### src/rtl/cart_dispatcher.sv
// SCAN-policy dispatcher for a single cart serving eight stations.
// It latches station calls, picks the next stop and steps the cart towards it.
`timescale 1ns/1ps

module cart_dispatcher #(
    parameter int unsigned DWELL_TICKS = 4
) (
    input  logic       CLK,
    input  logic       RESET,
    input  logic [7:0] CALL,
    input  logic [7:0] POS,
    input  logic       TICK,
    output logic       STEP_R,
    output logic       STEP_L,
    output logic       DOOR_OPEN,
    output logic       BUSY,
    output logic       FAULT,
    output logic [2:0] TARGET,
    output logic [7:0] PENDING,
    output logic [7:0] SERVED
);

    typedef enum logic [2:0] {
        S_IDLE,
        S_SELECT,
        S_MOVE,
        S_DWELL,
        S_FAULT
    } state_t;

    state_t     state, state_nx;
    logic       dir_r, dir_nx;
    logic [2:0] target_nx;
    logic [7:0] dwell_cnt, dwell_nx;
    logic [2:0] cur;
    logic       pos_ok;
    logic       up_found, dn_found;
    logic [2:0] up_idx, dn_idx;
    logic       enter_dwell;
    logic [7:0] set_mask, clr_mask;

    always_comb begin : pos_decode
        cur = '0;
        for (int i = 0; i < 8; i++) begin
            if (POS[i]) cur = cur | 3'(i);
        end
        pos_ok = (POS != '0) && ((POS & (POS - 8'd1)) == '0);
    end

    // Nearest pending station at or beyond the cart in each direction.
    always_comb begin : scan
        up_found = 1'b0;
        dn_found = 1'b0;
        up_idx   = '0;
        dn_idx   = '0;
        for (int i = 7; i >= 0; i--) begin
            if (PENDING[i] && (3'(i) >= cur)) begin
                up_found = 1'b1;
                up_idx   = 3'(i);
            end
        end
        for (int i = 0; i < 8; i++) begin
            if (PENDING[i] && (3'(i) <= cur)) begin
                dn_found = 1'b1;
                dn_idx   = 3'(i);
            end
        end
    end

    // NOTE: every signal driven here gets a default first, so no path can infer a latch.
    always_comb begin : next_state
        state_nx    = state;
        dir_nx      = dir_r;
        target_nx   = TARGET;
        dwell_nx    = dwell_cnt;
        enter_dwell = 1'b0;
        STEP_R      = 1'b0;
        STEP_L      = 1'b0;
        if (!pos_ok) begin
            state_nx = S_FAULT;
        end else begin
            case (state)
                S_IDLE: if (PENDING != '0) state_nx = S_SELECT;
                S_SELECT: begin
                    if (dir_r && up_found) begin
                        target_nx = up_idx;
                    end else if (!dir_r && dn_found) begin
                        target_nx = dn_idx;
                    end else if (dir_r) begin
                        dir_nx    = 1'b0;
                        target_nx = dn_idx;
                    end else begin
                        dir_nx    = 1'b1;
                        target_nx = up_idx;
                    end
                    if (PENDING == '0) begin
                        state_nx = S_IDLE;
                        dir_nx   = dir_r;
                    end else if (target_nx == cur) begin
                        state_nx    = S_DWELL;
                        enter_dwell = 1'b1;
                    end else begin
                        state_nx = S_MOVE;
                    end
                end
                S_MOVE: begin
                    if (TARGET == cur) begin
                        state_nx    = S_DWELL;
                        enter_dwell = 1'b1;
                    end else if (TICK) begin
                        STEP_R = (TARGET > cur);
                        STEP_L = (TARGET < cur);
                    end
                end
                S_DWELL: begin
                    if (TICK) begin
                        if (dwell_cnt <= 8'd1) begin
                            dwell_nx = '0;
                            state_nx = S_IDLE;
                        end else begin
                            dwell_nx = dwell_cnt - 8'd1;
                        end
                    end
                end
                S_FAULT: state_nx = S_IDLE;
                default: state_nx = S_IDLE;
            endcase
        end
        if (enter_dwell) dwell_nx = 8'(DWELL_TICKS);
    end

    // A call for the station being served is absorbed; service clears only on DWELL entry.
    always_comb begin : request_masks
        set_mask = CALL;
        if (state == S_DWELL) set_mask[TARGET] = 1'b0;
        clr_mask = enter_dwell ? (8'd1 << target_nx) : 8'd0;
    end

    // NOTE: sequential state uses non-blocking assignments so every register samples pre-edge values.
    always_ff @(posedge CLK or posedge RESET) begin
        if (RESET) begin
            state     <= S_IDLE;
            dir_r     <= 1'b1;
            TARGET    <= '0;
            dwell_cnt <= '0;
            PENDING   <= '0;
            SERVED    <= '0;
        end else begin
            state     <= state_nx;
            dir_r     <= dir_nx;
            TARGET    <= target_nx;
            dwell_cnt <= dwell_nx;
            PENDING   <= (PENDING | set_mask) & ~clr_mask;
            SERVED    <= clr_mask;
        end
    end

    assign DOOR_OPEN = (state == S_DWELL);
    assign BUSY      = (state == S_SELECT) || (state == S_MOVE) || (state == S_DWELL);
    assign FAULT     = (state == S_FAULT);

endmodule

### config.mk
export PLATFORM = ihp-sg13g2
export DESIGN_NAME = cart_dispatcher
export DESIGN_NICKNAME = d
export VERILOG_FILES = /design/src/rtl/cart_dispatcher.sv
export SDC_FILE = /design/constraint.sdc
export NUM_CORES = 1
export LEC_CHECK = 0
export BUFFER_PORTS_ARGS = -buffer_cell sg13g2_buf_2
export CAP_MARGIN = 20
export CORE_MARGIN = 20
export CORE_UTILIZATION = 40
export CTS_CLUSTER_DIAMETER = 100
export DETAILED_ROUTE_END_ITERATION = 6
export SLEW_MARGIN = 25
export SYNTH_ARGS = -nofsm -noshare
export SYNTH_HDL_FRONTEND = slang
export SYNTH_SLANG_ARGS = --single-unit
export TNS_END_PERCENT = 30
### constraint.sdc
create_clock -name CLK -period 6.1 [get_ports CLK]
set_clock_uncertainty 0.2 [all_clocks]
set_input_delay 1.22 -clock CLK [delete_from_list [all_inputs] [get_ports CLK]]
set_output_delay 1.22 -clock CLK [all_outputs]
set_load 0.01 [all_outputs]
### ihp-sg13g2_excerpts/config.mk
# Excerpt of ihp-sg13g2/config.mk
# A value set with ?= is a default, which the design's own settings replace.
export DONT_USE_CELLS += \
sg13g2_lgcp_1 \
sg13g2_sighold \
sg13g2_slgcp_1 \
sg13g2_dfrbp_2
export IO_PLACER_V ?= Metal2
export IO_PLACER_H ?= Metal3
export MIN_ROUTING_LAYER    ?= Metal2
export MAX_ROUTING_LAYER    ?= Metal5
### ihp-sg13g2_excerpts/tech.lef
# Excerpt of ihp-sg13g2/lef/sg13g2_tech.lef
LAYER Metal1
  TYPE ROUTING ;
  DIRECTION HORIZONTAL ;
  PITCH 0.42 ;
  WIDTH 0.16 ;
END Metal1
LAYER Metal2
  TYPE ROUTING ;
  DIRECTION VERTICAL ;
  PITCH 0.48 ;
  WIDTH 0.20 ;
END Metal2
LAYER Metal3
  TYPE ROUTING ;
  DIRECTION HORIZONTAL ;
  PITCH 0.42 ;
  WIDTH 0.20 ;
END Metal3
LAYER Metal4
  TYPE ROUTING ;
  DIRECTION VERTICAL ;
  PITCH 0.48 ;
  WIDTH 0.20 ;
END Metal4
LAYER Metal5
  TYPE ROUTING ;
  DIRECTION HORIZONTAL ;
  PITCH 0.42 ;
  WIDTH 0.20 ;
END Metal5
# Excerpt of ihp-sg13g2/lef/sg13g2_stdcell.lef
SITE CoreSite
  CLASS CORE ;
  SIZE 0.48 BY 3.78 ;
END CoreSite
### ihp-sg13g2_excerpts/setRC.tcl
# Excerpt of ihp-sg13g2/setRC.tcl
# kohm/um and pF/um, for estimates until the routed wires are extracted.
set_layer_rc -layer Metal2 -resistance 2.53519E-03 -capacitance 1.69121E-04
set_layer_rc -layer Metal3 -resistance 1.54329E-03 -capacitance 1.82832E-04
set_layer_rc -layer Metal4 -resistance 6.31424E-04 -capacitance 1.66454E-04
set_layer_rc -layer Metal5 -resistance 6.84051E-04 -capacitance 8.57431E-05
set_wire_rc -signal -resistance 2.07259E-03 -capacitance 1.73072E-04
set_wire_rc -clock -resistance 2.48603E-03 -capacitance 1.44812E-04
### ihp-sg13g2_excerpts/cells.lib
/* An excerpt, not the whole library; the values are those that the flow read. It holds, for a
   selection of cell families, the type with the most total area after synthesis (run 1). Some cells
   of the worst setup path after layout (run 1) are included. Some of that path's arcs have their
   delay table, with only the index points near the path's slews and loads. Where several tables fit
   an arc's edges, the slowest sets its delay; tables that set no delay on this path are left out.
   Further tables are examples, with their first few index points only. Everything else is left out.
   */
/* ihp-sg13g2/lib/sg13g2_stdcell_typ_1p20V_25C.lib */
library (sg13g2_stdcell_typ_1p20V_25C) {
  delay_model : table_lookup;
  capacitive_load_unit (1,pf);
  leakage_power_unit : "1pW";
  time_unit : "1ns";
  voltage_unit : "1V";
  nom_temperature : 25;
  nom_voltage : 1.2;
  operating_conditions (sg13g2_stdcell_typ_1p20V_25C) {
    process : 1;
    temperature : 25;
    voltage : 1.2;
  }
  power_lut_template (POWER_7x7ds1) {
    variable_1 : input_transition_time;
    variable_2 : total_output_net_capacitance;
  }
  lu_table_template (TIMING_DELAY_7x7ds1) {
    variable_1 : input_net_transition;
    variable_2 : total_output_net_capacitance;
  }
  power_lut_template (passive_POWER_7x1ds1) {
    variable_1 : input_transition_time;
  }
  cell (sg13g2_a21oi_1) {
    area : 9.072;
    cell_leakage_power : 114.477;
    pin (Y) {
      direction : "output";
      function : "!((A1*A2)+B1)";
      internal_power () {
        related_pin : "B1";
        rise_power (POWER_7x7ds1) {
          index_1 ("0.0186, 0.0966, 0.174");
          index_2 ("0.001, 0.0234");
          values ( \
            "0.00220478, 0.00264468", \
            "0.00214634, 0.00240001", \
            "0.00229774, 0.00232475" \
          );
        }
      }
    }
    pin (A1) {
      direction : "input";
      capacitance : 0.00301392;
    }
    pin (A2) {
      direction : "input";
      capacitance : 0.00304949;
    }
    pin (B1) {
      direction : "input";
      capacitance : 0.00287829;
    }
  }
  cell (sg13g2_a22oi_1) {
    area : 10.8486;
    pin (Y) {
      direction : "output";
      function : "!((A1*A2)+(B1*B2))";
      timing () {
        related_pin : "B2";
        timing_sense : negative_unate;
        timing_type : combinational;
        when : "(A1 * !A2)";
        cell_fall (TIMING_DELAY_7x7ds1) {
          index_1 ("0.0186, 0.0966");
          index_2 ("0.001, 0.0234, 0.039");
          values ( \
            "0.0346027, 0.128508, 0.192537", \
            "0.0598503, 0.170419, 0.23514" \
          );
        }
      }
    }
    pin (A1) {
      direction : "input";
      capacitance : 0.00310361;
    }
    pin (A2) {
      direction : "input";
      capacitance : 0.00309569;
    }
    pin (B1) {
      direction : "input";
      capacitance : 0.00303787;
    }
    pin (B2) {
      direction : "input";
      capacitance : 0.00301539;
    }
  }
  cell (sg13g2_dfrbpq_1) {
    area : 48.9888;
    cell_leakage_power : 510.516;
    pin (Q) {
      direction : "output";
      function : "IQ";
    }
    pin (CLK) {
      direction : "input";
      capacitance : 0.00276968;
      internal_power () {
        rise_power (passive_POWER_7x1ds1) {
          index_1 ("0.0186, 0.0966");
          values ( \
            "0.0110468, 0.0106605" \
          );
        }
      }
    }
    pin (D) {
      direction : "input";
      capacitance : 0.00141962;
    }
    pin (RESET_B) {
      direction : "input";
      capacitance : 0.00508666;
    }
    ff (IQ,IQN) {
      clear : "RESET_B'";
      clocked_on : "CLK";
      next_state : "D";
    }
  }
  cell (sg13g2_mux2_1) {
    area : 18.144;
    pin (X) {
      direction : "output";
      function : "(!S*A0)+(S*A1)";
      timing () {
        related_pin : "S";
        timing_sense : positive_unate;
        timing_type : combinational;
        when : "(!A0 * A1)";
        cell_rise (TIMING_DELAY_7x7ds1) {
          index_1 ("0.0966, 0.174, 0.3294, 0.6408");
          index_2 ("0.001, 0.0234, 0.039");
          values ( \
            "0.113414, 0.183284, 0.227079", \
            "0.136715, 0.207691, 0.251577", \
            "0.171314, 0.244714, 0.288712", \
            "0.219989, 0.299167, 0.343024" \
          );
        }
      }
    }
    pin (A0) {
      direction : "input";
      capacitance : 0.00278055;
    }
    pin (A1) {
      direction : "input";
      capacitance : 0.00288461;
    }
    pin (S) {
      direction : "input";
      capacitance : 0.00505031;
    }
  }
  cell (sg13g2_nand3_1) {
    area : 9.072;
    pin (Y) {
      direction : "output";
      function : "!(A*B*C)";
      timing () {
        related_pin : "B";
        timing_sense : negative_unate;
        timing_type : combinational;
        cell_fall (TIMING_DELAY_7x7ds1) {
          index_1 ("0.174, 0.3294, 0.6408");
          index_2 ("0.001, 0.0234");
          values ( \
            "0.0964369, 0.254611", \
            "0.119542, 0.308527", \
            "0.151558, 0.395689" \
          );
        }
      }
    }
    pin (A) {
      direction : "input";
      capacitance : 0.00287977;
    }
    pin (B) {
      direction : "input";
      capacitance : 0.00300949;
    }
    pin (C) {
      direction : "input";
      capacitance : 0.00297917;
    }
  }
  cell (sg13g2_nor2_1) {
    area : 7.2576;
    cell_leakage_power : 82.9235;
    pin (Y) {
      direction : "output";
      function : "!(A+B)";
    }
    pin (A) {
      direction : "input";
      capacitance : 0.00304068;
    }
    pin (B) {
      direction : "input";
      capacitance : 0.00291906;
    }
  }
  cell (sg13g2_nor3_1) {
    area : 9.072;
    pin (Y) {
      direction : "output";
      function : "!(A+B+C)";
      timing () {
        related_pin : "B";
        timing_sense : negative_unate;
        timing_type : combinational;
        cell_rise (TIMING_DELAY_7x7ds1) {
          index_1 ("0.0966, 0.174, 0.3294");
          index_2 ("0.001, 0.0234");
          values ( \
            "0.0964829, 0.298894", \
            "0.112423, 0.325133", \
            "0.133441, 0.375226" \
          );
        }
      }
    }
    pin (A) {
      direction : "input";
      capacitance : 0.00301098;
    }
    pin (B) {
      direction : "input";
      capacitance : 0.00302226;
    }
    pin (C) {
      direction : "input";
      capacitance : 0.00289876;
    }
  }
  cell (sg13g2_o21ai_1) {
    area : 9.072;
    cell_leakage_power : 126.64;
    pin (Y) {
      direction : "output";
      function : "!((A1+A2)*B1)";
    }
    pin (A1) {
      direction : "input";
      capacitance : 0.00337155;
    }
    pin (A2) {
      direction : "input";
      capacitance : 0.0033406;
    }
    pin (B1) {
      direction : "input";
      capacitance : 0.00320963;
    }
  }
}
# The excerpt's cells in the synthesized netlist (run 1)
synth_cells_by_type:
  columns: ["cell_type", "count", "total_area_um2"]
  rows:
  - ["dfrbpq_1", 31, 1518.7]
  - ["a21oi_1", 32, 290.3]
  - ["nor2_1", 36, 261.3]
  - ["o21ai_1", 26, 235.9]
  - ["nor3_1", 24, 217.7]
  - ["nand3_1", 16, 145.2]
  - ["mux2_1", 4, 72.6]
  - ["a22oi_1", 3, 32.5]
  - ["types not in the excerpt (24)", 143, 1565.8]
  - ["all cells", 315, 4339.9]

# Cell delays on the worst setup path of the routed design (run 1)
# With extracted wires. A load is pins plus wire; the timer also models wire resistance, so a delay can differ from the table's value at that load.
layout_path_start:
  path_type: "input -> output"
  input_arrival_ns: 1.2200
layout_path_arcs:
  columns: ["cell_type", "arc", "edges", "wire_delay_in_ns", "input_transition_ns", "fanout", "load_cap_pF", "cell_delay_ns", "t_out_ns"]
  rows:
  - ["buf_2", "A -> X", "fall -> fall", 0.0000, 0.0001, 8, 0.0322, 0.0939, 1.3139]
  - ["nor4_1", "B -> Y", "fall -> rise", 0.0003, 0.0606, 2, 0.0149, 0.2902, 1.6044]
  - ["mux2_1", "S -> X", "rise -> rise", 0.0002, 0.2970, 1, 0.0037, 0.1730, 1.7775]
  - ["a22oi_1", "B2 -> Y", "rise -> fall", 0.0000, 0.0358, 5, 0.0218, 0.1305, 1.9081]
  - ["nor3_1", "B -> Y", "fall -> rise", 0.0003, 0.1970, 5, 0.0224, 0.3231, 2.2315]
  - ["nand3_1", "B -> Y", "rise -> fall", 0.0003, 0.3161, 2, 0.0080, 0.1754, 2.4072]
  - ["nor3_1", "C -> Y", "fall -> rise", 0.0001, 0.1215, 1, 0.0049, 0.1220, 2.5293]
  - ["buf_2", "A -> X", "rise -> rise", 0.0000, 0.1119, 1, 0.0140, 0.1185, 2.6479]
layout_path_end:
  arrival_ns: 2.6481
  required_time_ns: 4.6800
  slack_ns: 2.0319

==> results.cfg, run 1 <==
[routing]
top_layer_used = Metal4
wire_per_inst_um = 25.9
vias = 2467
drc = 0
antenna_left = 0
drt_iter0_markers = 193
totalWireLength_um = 9590
metal2_length_um = 4840
drt_pass1_iterations = 4
vias_per_cell = 6.67
routed-wl-metal4_um = 313
dr_wl_metal3_um = 4430

[sta]
finalSetupViolations = 0
timing.hold.ws_ps = 104
tns_ps = 0
min_period_over_period_pct = 66.7
drv_fanout = 0
final_hold_viol_count = 0
rsz0062_at_grt = no
max_slew_margin_pct = 78.3
fmax_mhz = 246
final_max_slew_viol_count = 0
worst_slew_pin_slew_ps = 544
min_period_ps = 4070

[placed_design]
dp_cells = 360
dp_hpwl_um = 7610
gp_congestion = 0.522
port_buffers = 42

[yosys]
yosysMostFrequentCell = nor2_1
netlist.top_cell.by_area = dfrbpq_1
synthDistinctLibCells = 32
synth-main-ff-cell = dfrbpq_1
yosys-top-cells-count = nor2_1, a21oi_1, dfrbpq_1, o21ai_1, nor3_1
synthXorXnorAreaFrac_pct = 2.01
synth_compound_area_share_pct = 19.2
synth-seq-area-share_pct = 35.0
syn-num-nets = 334
synth-simple-area-share_pct = 36.2
synth_mux_area_share_pct = 2.59
synthCells = 315
synth.cell_area_um2 = 4340
synth_area_leaders = dfrbpq_1, a21oi_1, nor2_1, o21ai_1, nor3_1
synth-seq-cells = 31
ys_warn_count = 1
synth.top_cell.area_share_pct = 35.0
synth_comb_area_leader = simple AND/OR/NAND/NOR gates
syn_avg_cell_area_um2 = 13.8

[power]
p_int_mw = 0.328
pwr_density_cell_nw_per_um2 = 81.1
comb_power_share_pct = 6.1
netSwitchingFraction_pct = 15.9
power_frac_seq_pct = 67.9
ir_worst_vdd_uv = 674
power.switching_mw = 0.0622
total_leakage_power_nw = 351
p_total_mw = 0.391
p_clk_share_pct = 26.0

[critical_path]
cp.required_ps = 4680
crit_type = in -> out
startpoint = POS[1]
crit_path_end_kind = output port
cp_max_fo = 8
cp.arrival_ps = 2650
start_kind = input pin
r2r_start = PENDING[2]

[floorplan]
io_pins = 43
dieArea_um2 = 20800
nWellTaps = 0
die_y_um = 144
initial_utilization_pct = 42.6
die_x_um = 144
num_rows = 26
core_area_um2 = 10200

[grt]
first_global_vias = 2468
antenna_found_initial = 0
grt_pass1_wl_um = 15100
grt_overflow_total = 0
grt_max_degree = 9
grt_usage_pct = 6.27

[finish]
antenna_cells = 0
final_layout_size_suffix_gt1_share_pct = 17.6
fill_cells = 643
instances_no_fill = 370
synthToLayoutAreaGrowth_pct = 11.0
nNetsFinal = 390

[clock_tree]
cts_resized = 0
cts-root-buf = buf_4
path_clk_slew_ps = 40
clk_latency_ps = 220
cts_buffers = 9
cts_setup_buffers = 0
cts_buffer_depth = 2
htreeDepth = 3
cts_sinks = 31
ctsHoldBuffers = 0
cts_tree = done

[hold_path]
hp-class = reg -> reg
min-delay-start = dwell_cnt[7]

[job]
cap_viol_max_count = 0

[status]
status = complete, no violations
[layout make-up]
class | instances | area, µm² | area share, %
flip-flops and latches | 31 | 1520 | 31.5
clock inverters | 1 | 5.44 | 0.113
clock buffers | 9 | 131 | 2.71
repair buffers | 57 | 490 | 10.2
inverters | 13 | 70.8 | 1.47
multi-input cells | 259 | 2600 | 54.0
[cell usage in the layout, fill, tap and decap left out, types with 11 or more instances in the layout]
cell type	count
buf_1	15
dfrbpq_1	31
a21oi_1	32
nor4_1	14
nand2_1	12
inv_1	14
buf_2	42
or2_1	11
nor2_1	36
nand3_1	16
and2_1	11
o21ai_1	26
nor3_1	24
[final timing paths]
check | to | slack (ps) | cells past startpoint
min | dwell_cnt[7] | 100 | 2
max reg2reg | dwell_cnt[5] | 3710 | 10
min reg2reg | dwell_cnt[7] | 100 | 2
min in group asynchronous | dwell_cnt[6] | 1120 | 2
max in group asynchronous | SERVED[2] | 4040 | 4
max | STEP_L | 2030 | 8
[critical path, stage by stage]
cell	delay, ps
buf_2	90
nor4_1	290
mux2_1	170
a22oi_1	130
nor3_1	320
nand3_1	180
nor3_1	120
buf_2	120
[through the flow]
stage / utilization, % / area, µm² / worst slack [ps]
final: 47.3 / 4820 / 2030
after global routing: 47.3 / 4820 / 1950
after CTS: 47.3 / 4820 / 2090
after detailed placement: 46.0 / 4680 / 2080
after global placement: 46.0 / 4680 / 2150
after floorplan: - / 4340 / 2480
[cell families after synthesis]
logic type	count (synthesis)
multiplexers	6
AO/OA/AOI/OAI	81
flip-flops	31
AND/OR/NAND/NOR	166
buffers and inverters	25
XOR/XNOR	6
[power groups by stage]
stage	sequential [mW]	clock [mW]	combinational [mW]
6_report	0.265	0.102	0.0239
5_1_grt	0.265	0.111	0.0262
4_1_cts	0.265	0.104	0.0238
3_5_place_dp	0.268	0	0.0237
3_3_place_gp	0.268	0	0.0234
2_1_floorplan	0.268	0	0.0160
[routing by layer]
| layer | global-route usage (%) | up-vias |
|---|---|---|
| Metal1 | - | 1269 |
| Metal2 | 15.4 | 1142 |
| Metal3 | 10.2 | 56 |
| Metal4 | 0 | 0 |
| Metal5 | 0 | - |
[flip-flops by register name, indices dropped and copies added, names as in the netlist]
signal,cells
dir_r,1
SERVED,8
PENDING,8
dwell_cnt,8
TARGET,3
state,3
Note: power is estimated with default switching activity, not from simulation.
==> inputs of run 2 (changes only) <==
==> constraint.sdc (replaced) <==
create_clock -name CLK -period 4.2 [get_ports CLK]
set_clock_uncertainty 0.2 [all_clocks]
set_input_delay 0.84 -clock CLK [delete_from_list [all_inputs] [get_ports CLK]]
set_output_delay 0.84 -clock CLK [all_outputs]
set_load 0.01 [all_outputs]
==> results.cfg, run 2 (synthesized netlist as in run 1, its figures left out) <==
[floorplan]
num_rows = 26
die_y_um = 144
initial_utilization_pct = 42.6
dieArea_um2 = 20800
core_area_um2 = 10200
io_pins = 43
nWellTaps = 0
die_x_um = 144

[routing]
drt_iter0_markers = 189
vias_per_cell = 6.74
vias = 2493
totalWireLength_um = 9800
wire_per_inst_um = 26.5
drc = 0
antenna_left = 0
drt_pass1_iterations = 4

[critical_path]
crit_type = in -> out
crit_path_end_kind = output port
ff2ff_setup_slack_ps = 1810
cp_max_fo = 8
start_kind = input pin
cp.arrival_ps = 2210
ff2ff_path_depth = 11
cp.required_ps = 3160

[placed_design]
dp_hpwl_um = 7620
gp_congestion = 0.523
port_buffers = 42
dp_cells = 360
place_area_um2 = 4680

[clock_tree]
cts_resized = 0
path_clk_slew_ps = 40
cts_setup_buffers = 0
cts-root-buf = buf_4
htreeDepth = 3
ctsHoldBuffers = 0
cts_buffers = 9
cts_sinks = 31
clk_latency_ps = 220
cts_buffer_depth = 2
cts_tree = done

[hold_path]
whs_path_depth = 2
hp-class = reg -> reg

[finish]
synthToLayoutAreaGrowth_pct = 11.0
regArea_um2 = 1520
mostFrequentLayoutCells = buf_2, nor2_1, a21oi_1
nNetsFinal = 390
layout_commonest_cell = buf_2
fill_cells = 639
final_layout_size_suffix_gt1_share_pct = 17.6
multi_input_area_um2 = 2600
instances_no_fill = 370
top_regs = PENDING x8, SERVED x8, dwell_cnt x8
antenna_cells = 0
design_area_um2 = 4820

[power]
ir_worst_vdd_uv = 1520
total_leakage_power_nw = 352
pwr_density_cell_nw_per_um2 = 118
p_total_mw = 0.568

[grt]
antenna_found_initial = 0
grt_overflow_total = 0
grt_max_degree = 9
grt_usage_pct = 6.61
first_global_vias = 2533
grt_pass1_wl_um = 15900

[sta]
rsz0062_at_grt = no
final_hold_viol_count = 0
timing.hold.ws_ps = 101
worst_slew_pin_slew_ps = 524
final_max_slew_viol_count = 0
min_period_ps = 3250
max_slew_margin_pct = 79.1
fmax_mhz = 307
tns_ps = 0
finalSetupViolations = 0
min_period_over_period_pct = 77.4
drv_fanout = 0

[job]
cap_viol_max_count = 0

[status]
status = complete, no violations
run 2: cell counts in the layout (fill, tap and decap cells not counted):
No cell type changed its count.
run 2: layout make-up:
class | count | share of cell area, %
Multi-Input combinational cell | 259 | 54.0
Sequential cell | 31 | 31.5
Timing Repair Buffer | 57 | 10.2
Clock buffer | 9 | 2.71
Inverter | 13 | 1.47
Clock inverter | 1 | 0.113
run 2: power by group:
part / switching, mW / internal [mW]
Clock: 0.0690 / 0.0788
Combinational: 0.0218 / 0.0130
Sequential: 0.000201 / 0.385
Total: 0.0910 / 0.477
run 2: worst paths after layout:
kind	startpoint	to
hold reg to reg	dwell_cnt[7]	dwell_cnt[7]
setup / recovery	POS[1]	STEP_R
hold / removal	dwell_cnt[7]	dwell_cnt[7]
setup reg to reg	PENDING[2]	SERVED[6]
min in group asynchronous	RESET	TARGET[1]
max in group asynchronous	RESET	SERVED[2]
run 2: critical path, cell delays in order:
cell and delay [ps]:
buf_2 100, nor4_1 230, mux2_1 150, a22oi_1 140
nor3_1 310, nand3_1 170, nor3_1 140, buf_2 120
run 2: through the flow:
step	worst slack (ps)	utilization, %
final	947	47.3
after global routing	770	47.3
after CTS	957	47.3
after detailed placement	967	46.0
after global placement	1040	46.0
after floorplan	1330	-
run 2: routing by layer:
metal / routed length [µm] / vias up / track usage, %
Metal1: - / 1275 / -
Metal2: 4880 / 1140 / 15.3
Metal3: 4490 / 78 / 11.3
Metal4: 440 / 0 / 0.285
Metal5: 0 / - / 0
==> inputs of run 3 (changes only) <==
==> constraint.sdc (replaced) <==
create_clock -name CLK -period 3.4 [get_ports CLK]
set_clock_uncertainty 0.2 [all_clocks]
set_input_delay 0.68 -clock CLK [delete_from_list [all_inputs] [get_ports CLK]]
set_output_delay 0.68 -clock CLK [all_outputs]
set_load 0.01 [all_outputs]
==> results.cfg, run 3 (synthesized netlist as in run 1, its figures left out) <==
[status]
status = complete, no violations

[routing]
drt_iter0_markers = 149
vias_per_cell = 6.70
drt_pass1_iterations = 4
drc = 0
antenna_left = 0
vias = 2498
totalWireLength_um = 9970
wire_per_inst_um = 26.7

[floorplan]
die_y_um = 144
nWellTaps = 0
die_x_um = 144
initial_utilization_pct = 42.6
num_rows = 26
io_pins = 43
core_area_um2 = 10200
dieArea_um2 = 20800

[clock_tree]
cts_sinks = 31
cts_resized = 0
cts_buffer_depth = 2
ctsHoldBuffers = 0
htreeDepth = 3
path_clk_slew_ps = 40
cts_setup_buffers = 0
cts-root-buf = buf_4
cts_buffers = 9
clk_latency_ps = 220
cts_tree = done

[job]
cap_viol_max_count = 0

[sta]
fmax_mhz = 350
drv_fanout = 0
setup_slack_ps = 542
final_hold_viol_count = 0
min_period_ps = 2860
timing.hold.ws_ps = 102
final_max_slew_viol_count = 0
rsz0062_at_grt = no
tns_ps = 0
max_slew_margin_pct = 82.9
finalSetupViolations = 0
worst_slew_pin_slew_ps = 428
min_period_over_period_pct = 84.1

[power]
p_clk_share_pct = 26.2
netSwitchingFraction_pct = 16.3
ir_worst_vdd_uv = 1880
power.switching_mw = 0.114
p_total_mw = 0.704
power_frac_seq_pct = 67.6
total_leakage_power_nw = 350
pwr_density_cell_nw_per_um2 = 145
p_int_mw = 0.589
comb_power_share_pct = 6.2

[grt]
antenna_found_initial = 0
first_global_vias = 2516
grt_max_degree = 9
grt_usage_pct = 6.59
grt_overflow_total = 0
grt_pass1_wl_um = 15900

[critical_path]
crit_type = in -> out
start_kind = input pin
cp.arrival_ps = 1980
cp_max_fo = 8
cp.required_ps = 2520
crit_path_end_kind = output port
ff2ff_path_depth = 11

[finish]
multi_input_area_um2 = 2600
antenna_cells = 0
final_layout_size_suffix_gt1_share_pct = 17.4
nNetsFinal = 393
fill_cells = 635
regArea_um2 = 1520
synthToLayoutAreaGrowth_pct = 11.5
top_regs = PENDING x8, SERVED x8, dwell_cnt x8
mostFrequentLayoutCells = buf_2, nor2_1, a21oi_1
layout_commonest_cell = buf_2

[placed_design]
pre_cts_ws_ps = 450
gp_congestion = 0.519
port_buffers = 42
dp_hpwl_um = 7840

[hold_path]
whs_path_depth = 2
hp-class = reg -> reg
[run 3: cell types whose count changed in the layout (fill, tap and decap cells not counted), sizes merged]
cell,delta
buf,+3
[run 3: power groups by stage]
stage	Combinational, mW	Clock [mW]	Sequential [mW]
4_1_cts	0.0430	0.190	0.476
3_3_place_gp	0.0420	0	0.481
3_5_place_dp	0.0429	0	0.481
6_report	0.0435	0.185	0.476
5_1_grt	0.0480	0.203	0.475
2_1_floorplan	0.0287	0	0.481
[run 3: worst paths after layout]
path                               from            to  slack (ps)
max                              POS[1]        STEP_L         540
min                        dwell_cnt[7]  dwell_cnt[7]         100
max reg2reg                  PENDING[1]     SERVED[6]        1040
min reg2reg                dwell_cnt[7]  dwell_cnt[7]         100
max in group asynchronous         RESET    PENDING[5]        1680
min in group asynchronous         RESET     TARGET[0]         560
[run 3: critical path, stage by stage]
cell and delay (ps):
buf_2 100, nor4_1 260, mux2_1 160, a22oi_1 140
nor3_1 130, buf_1 140, nand3_1 120, nor3_1 130
buf_2 120
[run 3: area by class of cell]
class / count / share of cell area (%)
Multi-Input combinational cell: 259 / 53.8
Sequential cell: 31 / 31.4
Timing Repair Buffer: 60 / 10.6
Clock buffer: 9 / 2.70
Inverter: 13 / 1.46
Clock inverter: 1 / 0.112
[run 3: layer usage]
metal,wire [µm],track usage (%),vias up
Metal2,5160,17.1,1135
Metal5,0,0,-
Metal4,401,0,0
Metal1,-,-,1279
Metal3,4410,10.1,84
[run 3: stage by stage]
step / cell area (µm²) / std cells / util (%)
floorplan: 4340 / 315 / -
global placement: 4700 / 363 / 46.2
detailed placement: 4700 / 363 / 46.2
CTS: 4840 / 373 / 47.5
global route: 4840 / 373 / 47.5
finish: 4840 / 373 / 47.5
